==> src/rtl/tag_ram_ctrl_pkg.sv <==
// Shared types and entry field helpers for the tag RAM controller.
package tag_ram_ctrl_pkg;

  typedef enum logic {
    IDLE  = 1'b0,
    FLUSH = 1'b1
  } state_t;

  localparam int DWIDTH_DEF = 7;
  localparam int VBIT_POS   = DWIDTH_DEF - 1;
  localparam int ENTRY_MAX  = 32;

  localparam int REQ_LK = 0;
  localparam int REQ_UP = 1;

  // Entries are handled zero-extended to ENTRY_MAX bits so one helper serves every DWIDTH.
  function automatic logic entry_vbit(input logic [ENTRY_MAX-1:0] entry, input int dwidth);
    logic [ENTRY_MAX-1:0] shifted;
    shifted = entry >> (dwidth - 1);
    return shifted[0];
  endfunction

  function automatic logic [ENTRY_MAX-1:0] entry_tag(input logic [ENTRY_MAX-1:0] entry,
                                                     input int dwidth);
    logic [ENTRY_MAX-1:0] mask;
    mask = (ENTRY_MAX'(1) << (dwidth - 1)) - ENTRY_MAX'(1);
    return entry & mask;
  endfunction

endpackage

==> src/rtl/tag_ram_ctrl_arb.sv <==
// Two-requester arbiter (bit 0 lookup, bit 1 update).
// TAG_CTRL_RR_ARB_EN selects round-robin; otherwise lookup has fixed priority.
module tag_arb2
  import tag_ram_ctrl_pkg::*;
(
  input  logic       clock,
  input  logic       reset,
  input  logic [1:0] req,
  output logic [1:0] grant
);

`ifdef TAG_CTRL_RR_ARB_EN
  // ptr = 1 means the update side wins the next contended cycle
  logic ptr;

  always_ff @(posedge clock) begin
    if (reset) begin
      ptr <= 1'b0;
    end else if (&req) begin
      ptr <= ~ptr;
    end
  end

  always_comb begin
    grant = req;
    if (&req) begin
      grant = ptr ? (2'b1 << REQ_UP) : (2'b1 << REQ_LK);
    end
  end
`else
  logic unused_clk_rst;
  assign unused_clk_rst = clock ^ reset;

  always_comb begin
    grant = req;
    if (&req) begin
      grant = 2'b1 << REQ_LK;
    end
  end
`endif

endmodule

==> src/rtl/tag_ram_ctrl.sv <==
// Tag RAM controller: lookup/update sharing of a sync-read RAM plus a flush sequencer.
// Arbitration policy chosen by TAG_CTRL_RR_ARB_EN (round-robin) or fixed lookup priority.
module tag_ram_ctrl
  import tag_ram_ctrl_pkg::*;
#(
  parameter  int AWIDTH = 3,
  parameter  int DWIDTH = VBIT_POS + 1,
  localparam int TWIDTH = DWIDTH - 1,
  localparam int DEPTH  = 1 << AWIDTH
) (
  input  logic              clock,
  input  logic              reset,
  input  logic              lk_valid,
  output logic              lk_ready,
  input  logic [AWIDTH-1:0] lk_index,
  input  logic [TWIDTH-1:0] lk_tag,
  output logic              lk_resp_valid,
  output logic              lk_hit,
  output logic [TWIDTH-1:0] lk_resp_tag,
  input  logic              up_valid,
  output logic              up_ready,
  input  logic [AWIDTH-1:0] up_index,
  input  logic [TWIDTH-1:0] up_tag,
  input  logic              up_vbit,
  input  logic              flush_req,
  output logic              flush_busy,
  output logic              flush_done,
  output logic [AWIDTH-1:0] ram_addr,
  output logic [DWIDTH-1:0] ram_din,
  output logic              ram_we,
  input  logic [DWIDTH-1:0] ram_dout
);

  state_t              state;
  state_t              state_next;
  logic [AWIDTH-1:0]   flush_cnt;
  logic                flush_last;
  logic [1:0]          arb_req;
  logic [1:0]          grant;
  logic                lk_p1;
  logic [TWIDTH-1:0]   lk_tag_p1;
  logic [ENTRY_MAX-1:0] dout_ext;
  logic                dout_vbit;
  logic [TWIDTH-1:0]   dout_tag;

  assign flush_last = (flush_cnt == AWIDTH'(DEPTH - 1));
  assign flush_busy = (state == FLUSH);

  // Requests only compete in IDLE with no flush pending and outside reset.
  always_comb begin
    arb_req = 2'b00;
    if ((state == IDLE) && !flush_req && !reset) begin
      arb_req = {up_valid, lk_valid};
    end
  end

  tag_arb2 u_arb (
    .clock (clock),
    .reset (reset),
    .req   (arb_req),
    .grant (grant)
  );

  assign lk_ready = grant[REQ_LK];
  assign up_ready = grant[REQ_UP];

  always_comb begin
    state_next = state;
    ram_addr   = '0;
    ram_din    = '0;
    ram_we     = 1'b0;
    case (state)
      IDLE: begin
        if (flush_req) begin
          state_next = FLUSH;
        end else if (grant[REQ_UP]) begin
          ram_addr = up_index;
          ram_din  = {up_vbit, up_tag};
          ram_we   = 1'b1;
        end else if (grant[REQ_LK]) begin
          ram_addr = lk_index;
        end
      end
      FLUSH: begin
        ram_addr = flush_cnt;
        // a reset landing mid-flush must not clear the current entry
        ram_we   = !reset;
        if (flush_last) begin
          state_next = IDLE;
        end
      end
      default: state_next = IDLE;
    endcase
  end

  always_ff @(posedge clock) begin
    if (reset) begin
      state      <= IDLE;
      flush_cnt  <= '0;
      flush_done <= 1'b0;
    end else begin
      state      <= state_next;
      flush_done <= (state == FLUSH) && flush_last;
      if (state == FLUSH) begin
        flush_cnt <= flush_cnt + AWIDTH'(1);
      end else begin
        flush_cnt <= '0;
      end
    end
  end

  assign dout_ext  = ENTRY_MAX'(ram_dout);
  assign dout_vbit = entry_vbit(dout_ext, DWIDTH);
  assign dout_tag  = TWIDTH'(entry_tag(dout_ext, DWIDTH));

  // Stage 1 waits for the RAM read; stage 2 registers the compare.
  always_ff @(posedge clock) begin
    if (reset) begin
      lk_p1         <= 1'b0;
      lk_tag_p1     <= '0;
      lk_resp_valid <= 1'b0;
      lk_hit        <= 1'b0;
      lk_resp_tag   <= '0;
    end else begin
      lk_p1         <= grant[REQ_LK];
      lk_tag_p1     <= lk_tag;
      lk_resp_valid <= lk_p1;
      if (lk_p1) begin
        lk_hit      <= dout_vbit && (dout_tag == lk_tag_p1);
        lk_resp_tag <= dout_tag;
      end
    end
  end

endmodule

==> config.mk <==
export PLATFORM = asap7
export DESIGN_NAME = tag_ram_ctrl
export DESIGN_NICKNAME = d
export VERILOG_FILES = /design/src/rtl/tag_ram_ctrl_pkg.sv /design/src/rtl/tag_ram_ctrl_arb.sv /design/src/rtl/tag_ram_ctrl.sv
export SDC_FILE = /design/constraint.sdc
export NUM_CORES = 1
export LEC_CHECK = 0
export BUFFER_PORTS_ARGS = -buffer_cell BUFx2_ASAP7_75t_R
export CAP_MARGIN = 20
export CORE_UTILIZATION = 51
export CORNER = TC
export CTS_BUF_LIST = BUFx4_ASAP7_75t_R BUFx8_ASAP7_75t_R
export DETAILED_ROUTE_END_ITERATION = 12
export PLACE_DENSITY = 0.88
export SYNTH_ARGS = -nofsm -noshare
export SYNTH_HDL_FRONTEND = slang
export SYNTH_SLANG_ARGS = --single-unit
==> constraint.sdc <==
# times in ps, capacitances in fF
create_clock -name clock -period 623 [get_ports clock]
set_input_delay 155.75 -clock clock [delete_from_list [all_inputs] [get_ports clock]]
set_output_delay 155.75 -clock clock [all_outputs]
set_load 10 [all_outputs]
==> asap7_excerpts/config.mk <==
# From asap7/config.mk (excerpt)
# The design's config.mk overrides what is set with ?=.
export DONT_USE_CELLS          = *x1p*_ASAP7* *xp*_ASAP7*
export DONT_USE_CELLS          += SDF* ICG*
export PLACE_DENSITY ?= 0.60
export MIN_ROUTING_LAYER       ?= M2
export MIN_CLK_ROUTING_LAYER   ?= M4
export MAX_ROUTING_LAYER       ?= M7
==> asap7_excerpts/tech.lef <==
# From asap7/lef/asap7_tech_1x_201209.lef (excerpt)
LAYER M2
  TYPE ROUTING ;
  DIRECTION HORIZONTAL ;
  WIDTH 0.018 ;
  PITCH 0.045 0.036 ;
END M2
LAYER M3
  TYPE ROUTING ;
  DIRECTION VERTICAL ;
  PITCH 0.036 ;
  WIDTH 0.018 ;
END M3
LAYER M4
  TYPE ROUTING ;
  DIRECTION HORIZONTAL ;
  PITCH 0.048 ;
  WIDTH 0.024 ;
END M4
LAYER M5
  TYPE ROUTING ;
  DIRECTION VERTICAL ;
  PITCH 0.048 ;
  WIDTH 0.024 ;
END M5
LAYER M6
  TYPE ROUTING ;
  DIRECTION HORIZONTAL ;
  PITCH 0.064 ;
  WIDTH 0.032 ;
END M6
LAYER M7
  TYPE ROUTING ;
  DIRECTION VERTICAL ;
  PITCH 0.064 ;
  WIDTH 0.032 ;
  TYPE ROUTING ;
  DIRECTION VERTICAL ;
END M7
# From asap7/lef/asap7sc7p5t_28_R_1x_220121a.lef (excerpt)
SITE asap7sc7p5t
  CLASS CORE ;
  SIZE 0.054 BY 0.270 ;
END asap7sc7p5t
==> asap7_excerpts/setRC.tcl <==
# From asap7/setRC.tcl (excerpt)
# kohm/um and fF/um, for estimates until the routed wires are extracted.
set_layer_rc -layer M2 -resistance 4.62311E-02 -capacitance 1.84542E-01
set_layer_rc -layer M3 -resistance 3.63251E-02 -capacitance 1.53955E-01
set_layer_rc -layer M4 -resistance 2.03083E-02 -capacitance 1.89434E-01
set_layer_rc -layer M5 -resistance 1.93005E-02 -capacitance 1.71593E-01
set_layer_rc -layer M6 -resistance 1.18619E-02 -capacitance 1.76146E-01
set_layer_rc -layer M7 -resistance 1.25311E-02 -capacitance 1.47030E-01
set_wire_rc -signal -resistance 3.23151E-02 -capacitance 1.73323E-01
set_wire_rc -clock -resistance 5.13971E-02 -capacitance 1.44549E-01
==> asap7_excerpts/cells.lib <==
/* Parts of the Liberty data used for synthesis and timing (excerpt, values as in the source). It
   holds, for a selection of cell families, the type with the most total area after synthesis (run
   1). It also covers part of the worst setup path after synthesis (run 1). Delay tables are given
   for some arcs of that path, cut to the rows and columns near its slews and loads. Where several
   tables fit an arc's edges, the slowest sets its delay; tables that set no delay on this path are
   left out. The other tables are samples, cut to their first index points. Units and nominal
   conditions, the same in each file, are given once. Other cells, attributes and tables are
   omitted. */
/* asap7/lib/NLDM/asap7sc7p5t_AO_RVT_TT_nldm_211120.lib.gz */
library (asap7sc7p5t_AO_RVT_TT_nldm_211120) {
  delay_model : table_lookup;
  capacitive_load_unit (1,ff);
  leakage_power_unit : "1pW";
  time_unit : "1ps";
  voltage_unit : "1V";
  nom_temperature : 25;
  nom_voltage : 0.7;
  operating_conditions (PVT_0P7V_25C) {
    process : 1;
    temperature : 25;
    voltage : 0.7;
  }
  lu_table_template (delay_template_7x7_x1) {
    variable_1 : input_net_transition;
    variable_2 : total_output_net_capacitance;
  }
  cell (AO222x2_ASAP7_75t_R) {
    area : 0.17496;
    pin (Y) {
      direction : output;
      function : "(A1 * A2) + (B1 * B2) + (C1 * C2)";
      timing () {
        related_pin : "C1";
        timing_sense : positive_unate;
        timing_type : combinational;
        when : "(A1 * !A2 * B1 * !B2 * C2)";
        cell_rise (delay_template_7x7_x1) {
          index_1 ("10, 20, 40");
          index_2 ("5.76, 11.52, 23.04");
          values ( \
            "36.7062, 48.8404, 71.9177", \
            "39.9829, 52.1055, 75.193", \
            "45.981, 58.1262, 81.2382" \
          );
        }
      }
    }
    pin (A1) {
      direction : input;
      capacitance : 0.547959;
      rise_capacitance : 0.540763;
      fall_capacitance : 0.547959;
    }
    pin (A2) {
      direction : input;
      capacitance : 0.514666;
      rise_capacitance : 0.51466;
      fall_capacitance : 0.514666;
    }
    pin (B1) {
      direction : input;
      capacitance : 0.544398;
      rise_capacitance : 0.537763;
      fall_capacitance : 0.544398;
    }
    pin (B2) {
      direction : input;
      capacitance : 0.499046;
      rise_capacitance : 0.499046;
      fall_capacitance : 0.497786;
    }
    pin (C1) {
      direction : input;
      capacitance : 0.589144;
      rise_capacitance : 0.589144;
      fall_capacitance : 0.588244;
    }
    pin (C2) {
      direction : input;
      capacitance : 0.545787;
      rise_capacitance : 0.545787;
      fall_capacitance : 0.538596;
    }
  }
}
/* asap7/lib/NLDM/asap7sc7p5t_INVBUF_RVT_TT_nldm_220122.lib.gz */
library (asap7sc7p5t_INVBUF_RVT_TT_nldm_211120) {
  lu_table_template (delay_template_7x7_x1) {
    variable_1 : input_net_transition;
    variable_2 : total_output_net_capacitance;
  }
  cell (BUFx6f_ASAP7_75t_R) {
    area : 0.1458;
    pin (Y) {
      direction : output;
      function : "A";
      timing () {
        related_pin : "A";
        timing_sense : positive_unate;
        timing_type : combinational;
        cell_rise (delay_template_7x7_x1) {
          index_1 ("10, 20, 40, 80");
          index_2 ("11.52, 23.04");
          values ( \
            "23.095, 31.0416", \
            "26.3731, 34.3126", \
            "31.4782, 39.4574", \
            "38.4662, 46.4557" \
          );
        }
      }
    }
    pin (A) {
      direction : input;
      capacitance : 1.20287;
      rise_capacitance : 1.20169;
      fall_capacitance : 1.20287;
    }
  }
  cell (INVx1_ASAP7_75t_R) {
    area : 0.04374;
    pin (Y) {
      direction : output;
      function : "!A";
      timing () {
        related_pin : "A";
        timing_sense : negative_unate;
        timing_type : combinational;
        cell_rise (delay_template_7x7_x1) {
          index_1 ("5, 10, 20");
          index_2 ("1.44, 2.88");
          values ( \
            "9.84125, 15.5755", \
            "11.6159, 17.3129", \
            "15.2686, 21.1646" \
          );
        }
      }
    }
    pin (A) {
      direction : input;
      capacitance : 0.619928;
      rise_capacitance : 0.619928;
      fall_capacitance : 0.619647;
    }
  }
}
/* asap7/lib/NLDM/asap7sc7p5t_OA_RVT_TT_nldm_211120.lib.gz */
library (asap7sc7p5t_OA_RVT_TT_nldm_211120) {
  cell (OA211x2_ASAP7_75t_R) {
    area : 0.11664;
    leakage_power () {
      value : 158.446;
    }
    pin (Y) {
      direction : output;
      function : "(A1 * B * C) + (A2 * B * C)";
    }
    pin (A1) {
      direction : input;
      capacitance : 0.488092;
      rise_capacitance : 0.483123;
      fall_capacitance : 0.488092;
    }
    pin (A2) {
      direction : input;
      capacitance : 0.516908;
      rise_capacitance : 0.516651;
      fall_capacitance : 0.516908;
    }
    pin (B) {
      direction : input;
      capacitance : 0.393812;
      rise_capacitance : 0.393812;
      fall_capacitance : 0.387549;
    }
    pin (C) {
      direction : input;
      capacitance : 0.404454;
      rise_capacitance : 0.404454;
      fall_capacitance : 0.395856;
    }
  }
}
/* asap7/lib/NLDM/asap7sc7p5t_SEQ_RVT_TT_nldm_220123.lib */
library (asap7sc7p5t_SEQ_RVT_TT_nldm_220123) {
  power_lut_template (passive_power_template_7x1) {
    variable_1 : input_transition_time;
  }
  cell (DFFHQNx1_ASAP7_75t_R) {
    area : 0.2916;
    leakage_power () {
      value : 229.737;
    }
    pin (QN) {
      direction : output;
      function : "IQN";
    }
    pin (CLK) {
      direction : input;
      capacitance : 0.474736;
      rise_capacitance : 0.474467;
      fall_capacitance : 0.474736;
      internal_power () {
        when : "(!D * !QN)";
        fall_power (passive_power_template_7x1) {
          index_1 ("5, 10");
          values ( \
            "0.573837, 0.570405" \
          );
        }
      }
    }
    pin (D) {
      direction : input;
      capacitance : 0.558822;
      rise_capacitance : 0.558822;
      fall_capacitance : 0.555706;
    }
    ff (IQN,IQNN) {
      clocked_on : "CLK";
      next_state : "!D";
    }
  }
}
/* asap7/lib/NLDM/asap7sc7p5t_SIMPLE_RVT_TT_nldm_211120.lib.gz */
library (asap7sc7p5t_SIMPLE_RVT_TT_nldm_211120) {
  lu_table_template (delay_template_7x7_x1) {
    variable_1 : input_net_transition;
    variable_2 : total_output_net_capacitance;
  }
  power_lut_template (power_template_7x7_x1) {
    variable_1 : input_transition_time;
    variable_2 : total_output_net_capacitance;
  }
  cell (AND2x2_ASAP7_75t_R) {
    area : 0.08748;
    leakage_power () {
      value : 149.786;
    }
    pin (Y) {
      direction : output;
      function : "(A * B)";
      internal_power () {
        related_pin : "B";
        rise_power (power_template_7x7_x1) {
          index_1 ("5, 10, 20");
          index_2 ("1.44, 2.88");
          values ( \
            "0.175097, 0.183024", \
            "0.171715, 0.179555", \
            "0.165623, 0.170173" \
          );
        }
      }
    }
    pin (A) {
      direction : input;
      capacitance : 0.483326;
      rise_capacitance : 0.483326;
      fall_capacitance : 0.470103;
    }
    pin (B) {
      direction : input;
      capacitance : 0.526322;
      rise_capacitance : 0.526025;
      fall_capacitance : 0.526322;
    }
  }
  cell (AND5x2_ASAP7_75t_R) {
    area : 0.2916;
    pin (Y) {
      direction : output;
      function : "(A * B * C * D * E)";
      timing () {
        related_pin : "E";
        timing_sense : positive_unate;
        timing_type : combinational;
        cell_rise (delay_template_7x7_x1) {
          index_1 ("10, 20");
          index_2 ("5.76, 11.52, 23.04");
          values ( \
            "50.8171, 63.9418, 87.6989", \
            "52.7088, 65.8344, 89.598" \
          );
        }
      }
    }
    pin (A) {
      direction : input;
      capacitance : 0.997415;
      rise_capacitance : 0.99156;
      fall_capacitance : 0.997415;
    }
    pin (B) {
      direction : input;
      capacitance : 0.948971;
      rise_capacitance : 0.948971;
      fall_capacitance : 0.914831;
    }
    pin (C) {
      direction : input;
      capacitance : 0.977818;
      rise_capacitance : 0.977818;
      fall_capacitance : 0.94302;
    }
    pin (D) {
      direction : input;
      capacitance : 0.947618;
      rise_capacitance : 0.947618;
      fall_capacitance : 0.90668;
    }
    pin (E) {
      direction : input;
      capacitance : 0.934934;
      rise_capacitance : 0.934934;
      fall_capacitance : 0.895598;
    }
  }
  cell (XOR2x2_ASAP7_75t_R) {
    area : 0.16038;
    leakage_power () {
      value : 239.295;
    }
    pin (Y) {
      direction : output;
      function : "(A * !B) + (!A * B)";
    }
    pin (A) {
      direction : input;
      capacitance : 0.920837;
      rise_capacitance : 0.839147;
      fall_capacitance : 0.920837;
    }
    pin (B) {
      direction : input;
      capacitance : 0.972031;
      rise_capacitance : 0.972031;
      fall_capacitance : 0.964337;
    }
  }
}
* Word level (Yosys, flattened, before mapping) *
Index checks and enable logic that the tools add are counted.

storage, ports and cells
  input bits = 31
  bits in registers = 20
  output and inout port bits = 23

operators by class
  reductions and logical operators = 8
  multiplexer cells = 15
  eq/ne operators = 2
  bitwise gates (word level) = 1
  $add $sub $neg = 1

operator list
  cell                   number
  $mux W7                3
  $mux W3                3
  $eq A6 B6 Y1           1
  $pmux W3 S2            1
  $logic_and A1 B1 Y1    4
  $mux W1                4
  $mux W2                2
  $pmux W1 S2            2
  $add A3 B1 Y3 const B  1
  $eq A3 B3 Y1 const B   1
  $logic_not A1 Y1       2
  $reduce_and A2 Y1      1
  $reduce_or A2 Y1       1
  $not A1 Y1             1

* Logic depth before layout (Yosys ltp) *
Gate-level depths: netlist (run 1).

  depth after elaboration = 10
  mapped depth = 4
  mapped depth without buffers = 3

* Modules after synthesis *
A second synthesis (run 1) with hierarchy kept.

unflattened totals
  cells, all modules = 98
  area total of the unflattened synthesis = 13.297 um2

modules (own cells, without submodules)
  module        instances  area each (um2)  cells each  sequential area each (um2)
  tag_ram_ctrl  1          13.020           95          5.832
  tag_arb2      1          0.277            3           0.000

* Least setup slack after synthesis (run 1) *
OpenSTA, ideal clock, no wires.

  kind = in2out
  from = input port flush_req
  to = output port ram_addr[1]
  stages on the path = 4
  path slack = 176.4 ps
  required time = 467.2 ps
  data arrival time = 290.9 ps
  cell sequence = INVx1 -> AND5x2 -> BUFx6f -> AO222x2

on the way
  elaborated cells on any way between the ends = 10

RTL lines
  item                                 RTL line                source
  from (decl)                          tag_ram_ctrl.sv:25      input logic flush_req,
  $logic_not A1 Y1 *                   tag_ram_ctrl.sv:52      if ((state == IDLE) && !flush_req && !reset) begin
  $logic_and A1 B1 Y1 * (2 in series)  tag_ram_ctrl.sv:52
  $mux W2 *                            tag_ram_ctrl.sv:52
  $reduce_and A2 Y1                    tag_ram_ctrl_arb.sv:36  if (&req) begin
  $mux W2 *                            tag_ram_ctrl_arb.sv:36
  net up_ready                         tag_ram_ctrl.sv:21      output logic up_ready,
  $mux W3 *                            tag_ram_ctrl.sv:76      end else if (grant[REQ_UP]) begin
  $mux W3 *                            tag_ram_ctrl.sv:74      if (flush_req) begin
  $pmux W3 S2 *                        tag_ram_ctrl.sv:72      case (state)
  to (decl)                            tag_ram_ctrl.sv:28      output logic [AWIDTH-1:0] ram_addr,

The timed path passes the listed nets; every way through them passes the cells marked *.

* Final worst setup path (run 1) *
  from = input port reset
  to = output port ram_we

on the way
  word-level cells in the longest chain between the ends = 8

ends and longest elaborated chain
  item                 RTL line                                source
  from (decl)          tag_ram_ctrl.sv:12                      input logic reset,
  $logic_not A1 Y1 *   tag_ram_ctrl.sv:52, tag_ram_ctrl.sv:87
  $logic_and A1 B1 Y1  tag_ram_ctrl.sv:52
  $mux W2              tag_ram_ctrl.sv:52
  $reduce_and A2 Y1    tag_ram_ctrl_arb.sv:36
  $mux W2              tag_ram_ctrl_arb.sv:36
  $mux W1              tag_ram_ctrl.sv:76
  $mux W1              tag_ram_ctrl.sv:74
  $pmux W1 S2 *        tag_ram_ctrl.sv:72
  to (decl)            tag_ram_ctrl.sv:30                      output logic ram_we,

Mark *: on every way between the ends. The rest lies on a longest branch, timed or not.

* The excerpt's cells in the synthesized netlist (run 1) *
cells by type
  cell              number  area of all instances (um2)
  DFFHQNx1          20      5.832
  AND2x2            15      1.312
  XOR2x2            7       1.123
  OA211x2           6       0.700
  INVx1             15      0.656
  AO222x2           3       0.525
  AND5x2            1       0.292
  BUFx6f            1       0.146
  other types (13)  27      2.435
  all cells         95      13.020

* Cell delays on the worst setup path before layout (run 1) *
OpenSTA, ideal clock, no wires.

launch
  kind = in2out
  arrival at the input port = 155.8 ps

arcs
  cell     timing arc  edges         input slew (ps)  fanout  load (fF)  cell delay (ps)
  INVx1    A -> Y      fall -> rise  0.0              3       2.07       10.6
  AND5x2   E -> Y      rise -> rise  20.0             3       2.38       45.0
  BUFx6f   A -> Y      rise -> rise  20.8             10      14.76      28.8
  AO222x2  C1 -> Y     rise -> rise  26.0             1       10.00      50.7

end of the path
  data arrival time = 290.9 ps
  required time = 467.3 ps
  path slack = 176.4 ps

==> results by stage, run 1 <==
Clock network:
- The clock latency on the worst-skew pair is 51 ps.
- The hold-fix buffer count after cts is 0.
- The number of gates resized after CTS was 0.
- Counting along the longest clock path gives a buffer depth of 2.
- The total CTS buffers is 3.
- The clock sink total is 20.
- In this run the number of H-tree levels came out at 1.
- The root buffer cell is BUFx4_ASAP7_75t_R.
- The number of setup buffers added after CTS is 0.
- The TritonCTS clock tree is done.
- The clock slew seen by the registers of the worst setup and hold paths is 22 ps.

Global route:
- Across every metal layer, demand over resource in global routing totals 0.06459.
- The number of global-route vias before repair came to 1,006.
- Entering global routing, the biggest net connects 18 pins.
- The remaining global-route overflow is 0.
- The wire length of the first global-routing pass is 402 um.

Floorplan:
- The chip width is 7.052 um.
- In this run the vertical extent of the chip is 7.052 um.
- After floorplanning, the core was divided into 18 placement rows.
- For this design the top-level I/O count stands at 54.
- The region available for standard cell placement spans 24.41 um2.
- The die outline area is 49.73 um2.
- The starting density of the core is 0.5335.

Finish:
- The area growth from synthesis to layout is 37.85%.
- The multi-input combinational cells in the finished layout cover a total of 5.919 um2.
- The fill cell total of the finished layout is 128.
- Once layout is complete, the cells apart from fillers number 183.
- Summing all flip-flop and latch instances after layout gives 5.832 um2.
- Of the cells placed in the final design, the portion with a size suffix greater than 1 is 0.6463.
- The number of antenna repair diodes is 0.
- At the end of the flow, the number of nets in the layout was 179.

Yosys:
- The fraction of post-synthesis cell area in the top cell type by area is 0.4479.
- The dominant cell type by area after synthesis is DFFHQNx1_ASAP7_75t_R.
- The number of distinct standard cells referenced by the synthesized netlist is 21.
- Among all cell types in the netlist, the one instantiated most often is DFFHQNx1_ASAP7_75t_R.
- For this run, the number of Yosys warnings is 1.
- When the netlist entered floorplanning its net count stood at 126.
- Counting every instance in the synthesized netlist gives 95.
- The leading register cell type out of synthesis is DFFHQNx1_ASAP7_75t_R.
- The share of the yosys chip area belonging to registers is 0.4479.
- In the synthesized netlist the async set-or-reset flop fraction comes to 0.
- Ranked by instance count, the synthesized netlist is headed by DFFHQNx1_ASAP7_75t_R, AND2x2_ASAP7_75t_R, INVx1_ASAP7_75t_R.
- The synthesized area per cell is 0.1371 um2.
- After synthesis the netlist holds a flip-flop and latch count of 20.
- By area the synthesized netlist is led by DFFHQNx1_ASAP7_75t_R, AND2x2_ASAP7_75t_R, XOR2x2_ASAP7_75t_R.
- The post-synth design cell area is 13.02 um2.

Place:
- The estimated wirelength of the detail-placed design is 213.3 um.
- Prior to clock tree synthesis, the placed netlist has a worst setup slack of 138.4 ps.
- The congestion estimate from routability-driven global placement came to 0.4989.
- Port buffering added 53 buffers.
- The total instance count after detailed placement is 179.

Worst setup path:
- The setup check on the worst reg-to-reg path leaves a slack of 436 ps.
- The worst setup path is launched from an input pin.
- The worst setup path is of the in2out kind.
- At the worst endpoint, the required time is 467 ps.
- The sort of element at the end of the critical path is an output port.
- Of all nets on the critical path, the largest fanout is 17.
- For the worst setup path, the data arrival time is 331 ps.

Power:
- The power density normalized to cell area is 4618 nW/um2.
- IR analysis of the VDD net gives a maximum drop of 0.002390 V.
- For this design the static power due to leakage is 16.52 nW.
- The sum of internal, switching and leakage power is 0.00008288 W.

Routing:
- The detail-routed via count per cell is 5.257.
- The aggregate routed wire length is 244 um.
- The post-detailed-route count of antenna-violating nets is 0.
- In the final routing, the length of wire on M2 measures 79 um.
- The detailed-routing iteration count for the pre-antenna-repair pass is 2.
- In the routed design, unresolved DRC markers number 0.
- The first routing iteration left 26 violations.
- The routed length on M4 is 22 um.
- The via count is 962.
- After detailed routing, the average wire length per cell comes to 1.333 um.
- In the detailed route, the total length drawn on M3 is 108 um.

STA:
- Clock skew on the completed layout was measured at 1.972 ps.
- Derived from the worst setup path, the maximum achievable clock frequency is 2.054 GHz.
- The actual slew at the worst max-slew pin is 115.3 ps.
- The count of final hold-check violations was 0.
- The period utilization is 0.7814.
- Setup repair after global routing left no endpoint under its margin.
- The number of max-slew violations in the final report is 0.
- The clock period minus final worst setup slack is 486.8 ps.
- For the final routed database, the setup TNS stands at 0 ps.
- The final setup violation count is 0.
- The normalized max-slew margin is 0.6396.
- Once routing completed, OpenROAD measured the worst setup slack at 136.2 ps.

Worst hold path:
- The tightest min-delay check is of the reg2reg type.

Run status:
- The flow ran to the end, and the final reports show no timing, DRC or antenna violations.

Run:
- The tool flagged a number of max-cap violations equal to 0.
## logic make-up after synthesis
logic type / after synthesis / synth area share
and+or+nand+nor: 33 / 0.2452
AOI/OAI and AO/OA: 13 / 0.1232
xor gates and xnor gates: 7 / 0.08623
DFF: 20 / 0.4479
buffers and inverters: 22 / 0.09742
## cell type report
class                   instances  share of cell area
clock buffers                   4             0.02681
inverters                      17             0.04468
multi-input cells              53              0.3298
flip-flops and latches         20              0.3249
well taps                      36             0.05849
repair buffers                 53              0.2153
## sequential cells by signal, indices dropped and copies added, names as in the netlist
register,count
flush_busy,1
flush_cnt,3
flush_done,1
lk_hit,1
lk_p1,1
lk_resp_tag,6
lk_resp_valid,1
lk_tag_p1,6
## final timing paths
kind                 from            to  depth (start not counted)
min reg2reg  flush_cnt[0]  flush_cnt[0]                          1
min          flush_cnt[0]  flush_cnt[0]                          1
max                 reset        ram_we                          5
max reg2reg         lk_p1        lk_hit                          3
## critical path: stages
cell,delay [ps]
BUFx2_ASAP7_75t_R,24
INVx4_ASAP7_75t_R,20
AND5x2_ASAP7_75t_R,55
OR2x4_ASAP7_75t_R,36
BUFx2_ASAP7_75t_R,37
## through the flow
stage | hold WS [ps] | util | cell area [um2]
CTS | 73.35 | 0.7354 | 17.95
global route | 75.72 | 0.7354 | 17.95
floorplan | 67.62 | - | 13.02
finish | 73.20 | 0.7354 | 17.95
global placement | 72.25 | 0.7157 | 17.47
detailed placement | 73.18 | 0.7157 | 17.47
## placed cells by master, fill, tap and decap left out
master | netlist | layout
XOR2x2_ASAP7_75t_R | 7 | 7
OA21x2_ASAP7_75t_R | 2 | 2
INVx2_ASAP7_75t_R | 1 | 1
OA211x2_ASAP7_75t_R | 6 | 6
OR3x1_ASAP7_75t_R | 2 | 2
INVx4_ASAP7_75t_R | 1 | 1
DFFHQNx1_ASAP7_75t_R | 20 | 20
AND2x2_ASAP7_75t_R | 15 | 15
INVx1_ASAP7_75t_R | 15 | 15
OR2x4_ASAP7_75t_R | 1 | 1
NOR2x1_ASAP7_75t_R | 2 | 2
AND4x1_ASAP7_75t_R | 3 | 3
NAND2x1_ASAP7_75t_R | 6 | 6
AO222x2_ASAP7_75t_R | 3 | 3
AND4x2_ASAP7_75t_R | 1 | 1
BUFx4_ASAP7_75t_R | 0 | 3
AND3x1_ASAP7_75t_R | 2 | 2
BUFx2_ASAP7_75t_R | 2 | 53
BUFx8_ASAP7_75t_R | 0 | 1
AND5x2_ASAP7_75t_R | 1 | 1
AO21x1_ASAP7_75t_R | 2 | 2
## power by group
group	leakage, nW	internal (W)	switching (W)
Sequential	4.47	0.0000393	0.00000141
Combinational	11.5	0.00000789	0.00000902
Clock	0.597	0.0000141	0.0000112
## metal layers
| metal | up-vias | part of all wire | global-route usage |
|---|---|---|---|
| M1 | 409 | - | - |
| M2 | 457 | 0.32 | 0.1049 |
| M3 | 61 | 0.44 | 0.1244 |
| M4 | 35 | 0.090 | 0.03422 |
| M5 | 0 | 0.14 | 0.05802 |
| M6 | 0 | 0 | 0 |
| M7 | - | 0 | 0 |
(Power assumes the default switching activity.)
==> run 2, diff against run 1 <==
--- a/config.mk
+++ b/config.mk
@@ -7,11 +7,11 @@
 export LEC_CHECK = 0
 export BUFFER_PORTS_ARGS = -buffer_cell BUFx2_ASAP7_75t_R
 export CAP_MARGIN = 20
-export CORE_UTILIZATION = 51
+export CORE_UTILIZATION = 43
 export CORNER = TC
 export CTS_BUF_LIST = BUFx4_ASAP7_75t_R BUFx8_ASAP7_75t_R
 export DETAILED_ROUTE_END_ITERATION = 12
-export PLACE_DENSITY = 0.88
+export PLACE_DENSITY = 0.79
 export SYNTH_ARGS = -nofsm -noshare
 export SYNTH_HDL_FRONTEND = slang
 export SYNTH_SLANG_ARGS = --single-unit
==> constraint.sdc (replaced) <==
# times in ps, capacitances in fF
create_clock -name clock -period 410 [get_ports clock]
set_input_delay 102.5 -clock clock [delete_from_list [all_inputs] [get_ports clock]]
set_output_delay 102.5 -clock clock [all_outputs]
set_load 10 [all_outputs]
==> run 2 against run 1 <==
Effect of this change:
- worst hold slack got worse by 6.0 ps
- critical path depth did not move
- flip-flop and latch count did not move
- clock power rose by 53%
- non-clock buffer count did not move
- clock skew fell by 0.75 ps
- via count rose by 1.8%
==> results by stage, run 2 (synthesis gave the netlist of run 1 again) <==
Place:
- Port buffering added 53 buffers.
- The last weighted congestion value of the routability-driven placer is 0.4636.
- The setup slack after placement is 32.12 ps.
- The cell area after placement is 17.58 um2.
- Once detailed placement completed, the half-perimeter wirelength came to 212.9 um.

Finish:
- The number of antenna repair diodes is 0.
- The layout overhead on the synthesized area is 38.75%.
- At the end of the flow, the number of nets in the layout was 179.
- The most common library cell in the layout ignoring fill and taps is BUFx2_ASAP7_75t_R.
- The fill cell total of the finished layout is 179.
- The largest registers in the layout are lk_resp_tag x6, lk_tag_p1 x6, flush_cnt x3.
- The ratio of cells with drive above 1 in the final layout is 0.6463.
- The final design area excluding fillers is 18.06 um2.
- The top cell types in the final layout, fill and taps aside, are BUFx2_ASAP7_75t_R, DFFHQNx1_ASAP7_75t_R, INVx1_ASAP7_75t_R, AND2x2_ASAP7_75t_R, XOR2x2_ASAP7_75t_R.
- The utilization after layout is 0.6134.

Run:
- The tool flagged a number of max-cap violations equal to 0.

Routing:
- The via count is 979.
- Once detail routing completed, the nets flagged for antenna violations numbered 0.
- The count of unresolved DRC violations after routing is 0.
- For this block, the initial DRC count from the detailed router was 27.
- After detailed routing, the average wire length per cell comes to 1.337 um.
- The first detailed-routing pass ran for 2 iterations.
- Dividing the detail-routed via count by the number of cells gives 5.235.
- Wires add up to 250 um.

Clock network:
- The root buffer cell is BUFx4_ASAP7_75t_R.
- The post-CTS setup-driven buffer insertion count is 0.
- Post-CTS repair changed the size of 0 cells.
- TritonCTS built the clock tree.
- In this run the number of H-tree levels came out at 1.
- The later pin in the worst-skew pair is clocked with a latency of 51 ps.
- Counting the buffers created by CTS gives 3.
- The hold-fix buffer count after cts is 0.
- The clock slew seen by the registers of the worst setup and hold paths is 22 ps.
- The clock sink total is 20.
- The maximum count of clock buffers along a single path is 2.

Floorplan:
- The floorplan step set the die height to 7.502 um.
- The core region is 29.45 um2.
- The number of placed I/O pins is 54.
- The row count is 20.
- The die covers 56.28 um2.
- The starting density of the core is 0.4421.
- The chip width is 7.502 um.

Worst setup path:
- The worst setup path is of the in2out kind.
- The startpoint identified for the worst register-to-register timing path is lk_p1.
- The worst reg-to-reg setup slack is 225 ps.
- The worst register-to-register path ends at lk_hit.
- The sort of element at the end of the critical path is an output port.
- The origin of the worst setup path is reset.
- For the worst setup path, the data required time is 308 ps.
- Measured in cells, the most critical reg-to-reg path has a length of 3.
- The data arrival time of the critical path is 276 ps.
- The category of the worst setup path launch point is an input pin.
- Of all nets on the critical path, the largest fanout is 17.
- The end point of the critical path is ram_we.

Worst hold path:
- The cell depth of the worst min-delay path is 2.
- The path category of the worst min-delay check is in2reg.

STA:
- The slack of the critical path is 31.26 ps.
- For the final routed database, the setup TNS stands at 0 ps.
- The clock period could shrink to 378.7 ps.
- The clock skew is 1.219 ps.
- The actual slew at the worst max-slew pin is 117.4 ps.
- The normalized max-slew margin is 0.6332.
- Setup repair after global routing left no endpoint under its margin.
- The count of final hold-check violations is 0.
- The number of max-slew violations in the final report is 0.
- For this run, the top clock speed supported by timing is 2.640 GHz.
- Of the available clock period, the critical path in the final layout requires 0.9238.
- The final hold slack is 67.15 ps.
- The final setup violation count is 0.

Power:
- The worst-case IR drop observed on VDD is 0.003441 V.
- The power density normalized to cell area is 6986 nW/um2.
- The analysis attributes to cell leakage a power of 16.52 nW.

Global route:
- The number of global-route vias before repair came to 1,053.
- The remaining global-route overflow is 0.
- In the global route stage, overall resource usage came out at 0.05662.
- The maximum number of pins on one net before global-route repair is 18.
- The first global-routing pass estimated 417 um of wire.

Run status:
- The run finished with clean final reports.
-- run 2: cell counts in the layout (fill, tap and decap cells not counted) --
Identical to the previous run, type by type.
-- run 2: how the worst min path moves through the flow --
| stage | startpoint | to | slack [ps] |
|---|---|---|---|
| after floorplan | lk_p1 | lk_resp_valid | 68 |
| after global placement | flush_cnt[0] | flush_cnt[0] | 73 |
| after detailed placement | flush_cnt[0] | flush_cnt[0] | 74 |
| after CTS | lk_tag[5] | lk_tag_p1[5] | 67 |
| after global routing | lk_tag[4] | lk_tag_p1[4] | 66 |
| final | lk_tag[3] | lk_tag_p1[3] | 67 |
-- run 2: area by class of cell --
type	instances	area, um2	area share
Inverter	17	0.8019	0.04439
Tap cell	40	1.166	0.06457
Clock buffer	4	0.4811	0.02663
Timing Repair Buffer	53	3.864	0.2139
Multi-Input combinational cell	53	5.919	0.3277
Sequential cell	20	5.832	0.3228
-- run 2: per-layer routing --
metal  vias to the layer above  GRT usage  routed length (um)
M1                         409          -                   -
M2                         451    0.09745                  79
M3                          74     0.1122                 111
M4                          45    0.01595                  16
M5                           0    0.05407                  43
M6                           0          0                   0
M7                           -          0                   0
-- run 2: stage by stage --
stage / std cells / power [W]
after CTS: 187 / 0.0001267
after floorplan: 95 / 0.00008201
after global placement: 183 / 0.00008966
final: 187 / 0.0001262
after global routing: 187 / 0.0001295
after detailed placement: 183 / 0.00008991
-- run 2: worst max-delay path, stage by stage --
cell	delay, ps
BUFx2_ASAP7_75t_R	24
INVx4_ASAP7_75t_R	20
AND5x2_ASAP7_75t_R	54
OR2x4_ASAP7_75t_R	36
BUFx2_ASAP7_75t_R	37
-- run 2: where the power goes --
group	switching, W	internal (W)	leakage, nW
logic	0.0000137	0.0000120	11.5
registers	0.00000216	0.0000597	4.47
clock network	0.0000173	0.0000214	0.597
total	0.0000331	0.0000931	16.5
==> run 3, diff against run 2 <==
--- a/config.mk
+++ b/config.mk
@@ -11,7 +11,7 @@
 export CORNER = TC
 export CTS_BUF_LIST = BUFx4_ASAP7_75t_R BUFx8_ASAP7_75t_R
 export DETAILED_ROUTE_END_ITERATION = 12
-export PLACE_DENSITY = 0.79
+export PLACE_DENSITY = 0.82
 export SYNTH_ARGS = -nofsm -noshare
 export SYNTH_HDL_FRONTEND = slang
 export SYNTH_SLANG_ARGS = --single-unit
==> run 3 against run 2 <==
Effect of this change:
- design area down 0.97%
- clock power shrank 26%
- via count rose by 1.6%
- power fell by 7.9%
- critical path depth unchanged
- worst setup slack worse by 1.3 ps
- die area is the same
- routed wire length is 2.8% lower
- global-route usage barely moved
==> results by stage, run 3 (synthesis gave the netlist of run 1 again) <==
Worst setup path:
- The worst reg-to-reg setup slack is 224 ps.
- In this run the worst path has a maximum fanout of 17.
- The most numerous cell type found on the critical path is BUFx2_ASAP7_75t_R.
- The endpoint identified for the worst register-to-register timing path is lk_hit.
- STA classifies the critical path endpoint as an output port.
- Among cell families on the critical path, the largest total delay comes from simple AND/OR/NAND/NOR gates.
- The largest single stage delay on the critical path is 54 ps.
- The data required time of the worst path is 308 ps.
- STA puts the critical path data arrival time at 278 ps.
- Walking the worst path, the cells encountered are BUFx2 -> INVx4 -> AND5x2 -> OR2x4 -> BUFx2.
- Counting cells, the worst reg-to-reg path comes to 3.
- The slowest cell on the critical path is AND5x2_ASAP7_75t_R.
- The startpoint identified for the worst register-to-register timing path is lk_p1.
- The category of the worst setup path launch point is an input pin.
- The critical setup path kind is in2out.
- Together, buffers and inverters on the worst path number 3.

Power:
- VDD sags by at most 0.004179 V.
- The power density normalized to cell area is 6496 nW/um2.
- The analysis attributes to cell leakage a power of 16.29 nW.

Clock network:
- The TritonCTS clock tree is done.
- The number of setup buffers added after CTS is 0.
- The root buffer cell is BUFx4_ASAP7_75t_R.
- CTS built an H-tree with a depth of 1.
- The total CTS buffers is 3.
- Once the clock tree was built, the resizer swapped 0 gates to a different size.
- The maximum count of clock buffers along a single path is 2.
- For this design, the CTS-stage hold fixing added 0 buffers.
- The clock sink total is 20.
- The clock slew seen by the registers of the worst setup and hold paths is 19 ps.
- At the later pin of the worst-skew pair, clock insertion delay measures 50 ps.

STA:
- The count of final hold-check violations is 0.
- Setup repair after global routing left no endpoint under its margin.
- The number of max-slew violations in the final report is 0.
- At the pin with the least slew margin, the transition time is 116.3 ps.
- The maximum frequency from static timing analysis is 2.632 GHz.
- The clock period minus final worst setup slack is 380.0 ps.
- In this run the tightest slew margin relative to its limit is 0.6364.
- Setup violations remaining at the end of the flow were counted as 0.
- The period utilization is 0.9268.
- Between clock sinks in the finished design, the worst skew comes to 2.186 ps.
- The sum of negative setup slack is 0 ps.

Floorplan:
- The die is 7.502 um wide.
- The core region is 29.45 um2.
- In this run the core area contains 20 standard-cell rows.
- The die outline area is 56.28 um2.
- 54 I/O pins were placed.
- The die height is 7.502 um.
- For this configuration, the core starts out at a cell density of 0.4421.

Finish:
- The ratio of cells with drive above 1 in the final layout is 0.6438.
- The largest registers in the layout are lk_resp_tag x6, lk_tag_p1 x6, flush_cnt x3.
- The number of antenna repair diodes is 0.
- Summing all multi-input logic gate instances after layout gives 5.919 um2.
- The area taken by flip-flops and latches is 5.832 um2.
- The final layout contains 179 nets.
- The fill cell total of the finished layout is 166.
- The layout overhead on the synthesized area is 37.40%.
- Leaving out fill and tap cells, the most frequent cell in the layout is BUFx2_ASAP7_75t_R.
- The finished layout holds 186 standard cells, fillers aside.
- In the layout the commonest cells are BUFx2_ASAP7_75t_R, DFFHQNx1_ASAP7_75t_R, INVx1_ASAP7_75t_R, AND2x2_ASAP7_75t_R, XOR2x2_ASAP7_75t_R.

Place:
- The estimated wirelength of the detail-placed design is 210.9 um.
- The count of buffers from port buffering is 53.
- The last weighted congestion value of the routability-driven placer is 0.4657.
- The total instance count after detailed placement is 183.

Run:
- The number of max-capacitance violations reported is 0.

Routing:
- The count of unresolved DRC violations after routing is 0.
- After detailed routing, the number of vias per cell comes to 5.349.
- The average wire per cell in the routed design is 1.306 um.
- The detailed router finished its first iteration with 21 violations.
- The detailed router placed 995 vias in this run.
- The post-detailed-route count of antenna-violating nets is 0.
- The detailed-routing iteration count for the pre-antenna-repair pass is 2.
- The aggregate routed wire length is 243 um.

Global route:
- The overall routing resource usage is 0.05688.
- The number of global-route vias before repair came to 1,015.
- Entering global routing, the biggest net connects 18 pins.
- The total overflow left after global routing is 0.
- The first global-routing pass estimated 418 um of wire.

Worst hold path:
- The hold path endpoint is lk_tag_p1[0].
- The path category of the worst min-delay check is in2reg.
- The worst hold path begins at lk_tag[0].
- The worst hold path was traced through 2 stages.

Run status:
- The run finished with clean final reports.
[run 3: metrics by stage]
step	total power, W	utilization	hold slack [ps]	area [um2]	worst slack (ps)
floorplan	0.00008201	-	67.62	13.02	69.88
global route	0.0001200	0.6074	67.32	17.89	24.20
finish	0.0001162	0.6074	69.43	17.89	30.00
detailed placement	0.00008992	0.5970	73.14	17.58	31.63
global placement	0.00008962	0.5970	72.21	17.58	34.39
CTS	0.0001168	0.6074	68.86	17.89	30.90
[run 3: layout make-up]
class	count	area share
Inverter	17	0.04482
Sequential cell	20	0.3260
Timing Repair Buffer	53	0.2160
Clock buffer	3	0.01711
Tap cell	40	0.06520
Multi-Input combinational cell	53	0.3309
[run 3: power breakdown]
| part | leakage (nW) | internal, W | switching (W) | total [W] |
|---|---|---|---|---|
| registers | 4.47 | 0.0000598 | 0.00000214 | 0.0000620 |
| clock network | 0.358 | 0.0000133 | 0.0000152 | 0.0000286 |
| logic | 11.5 | 0.0000120 | 0.0000137 | 0.0000257 |
| total | 16.3 | 0.0000851 | 0.0000311 | 0.000116 |
[run 3: how the worst max path moves through the flow]
stage               from  slack (ps)           to  depth (start not counted)
2_1_floorplan  flush_req          70  ram_addr[1]                          4
3_3_place_gp       reset          34       ram_we                          5
3_5_place_dp       reset          32       ram_we                          5
4_1_cts            reset          31       ram_we                          5
5_1_grt            reset          24       ram_we                          5
6_report           reset          30       ram_we                          5
[run 3: routing by layer]
metal / up-vias / part of all wire / GRT usage / wire (um)
M1: 408 / - / - / -
M2: 476 / 0.33 / 0.1040 / 79
M3: 67 / 0.45 / 0.1100 / 109
M6: 0 / 0 / 0 / 0
M4: 44 / 0.082 / 0.02248 / 20
M7: - / 0 / 0 / 0
M5: 0 / 0.14 / 0.04444 / 34
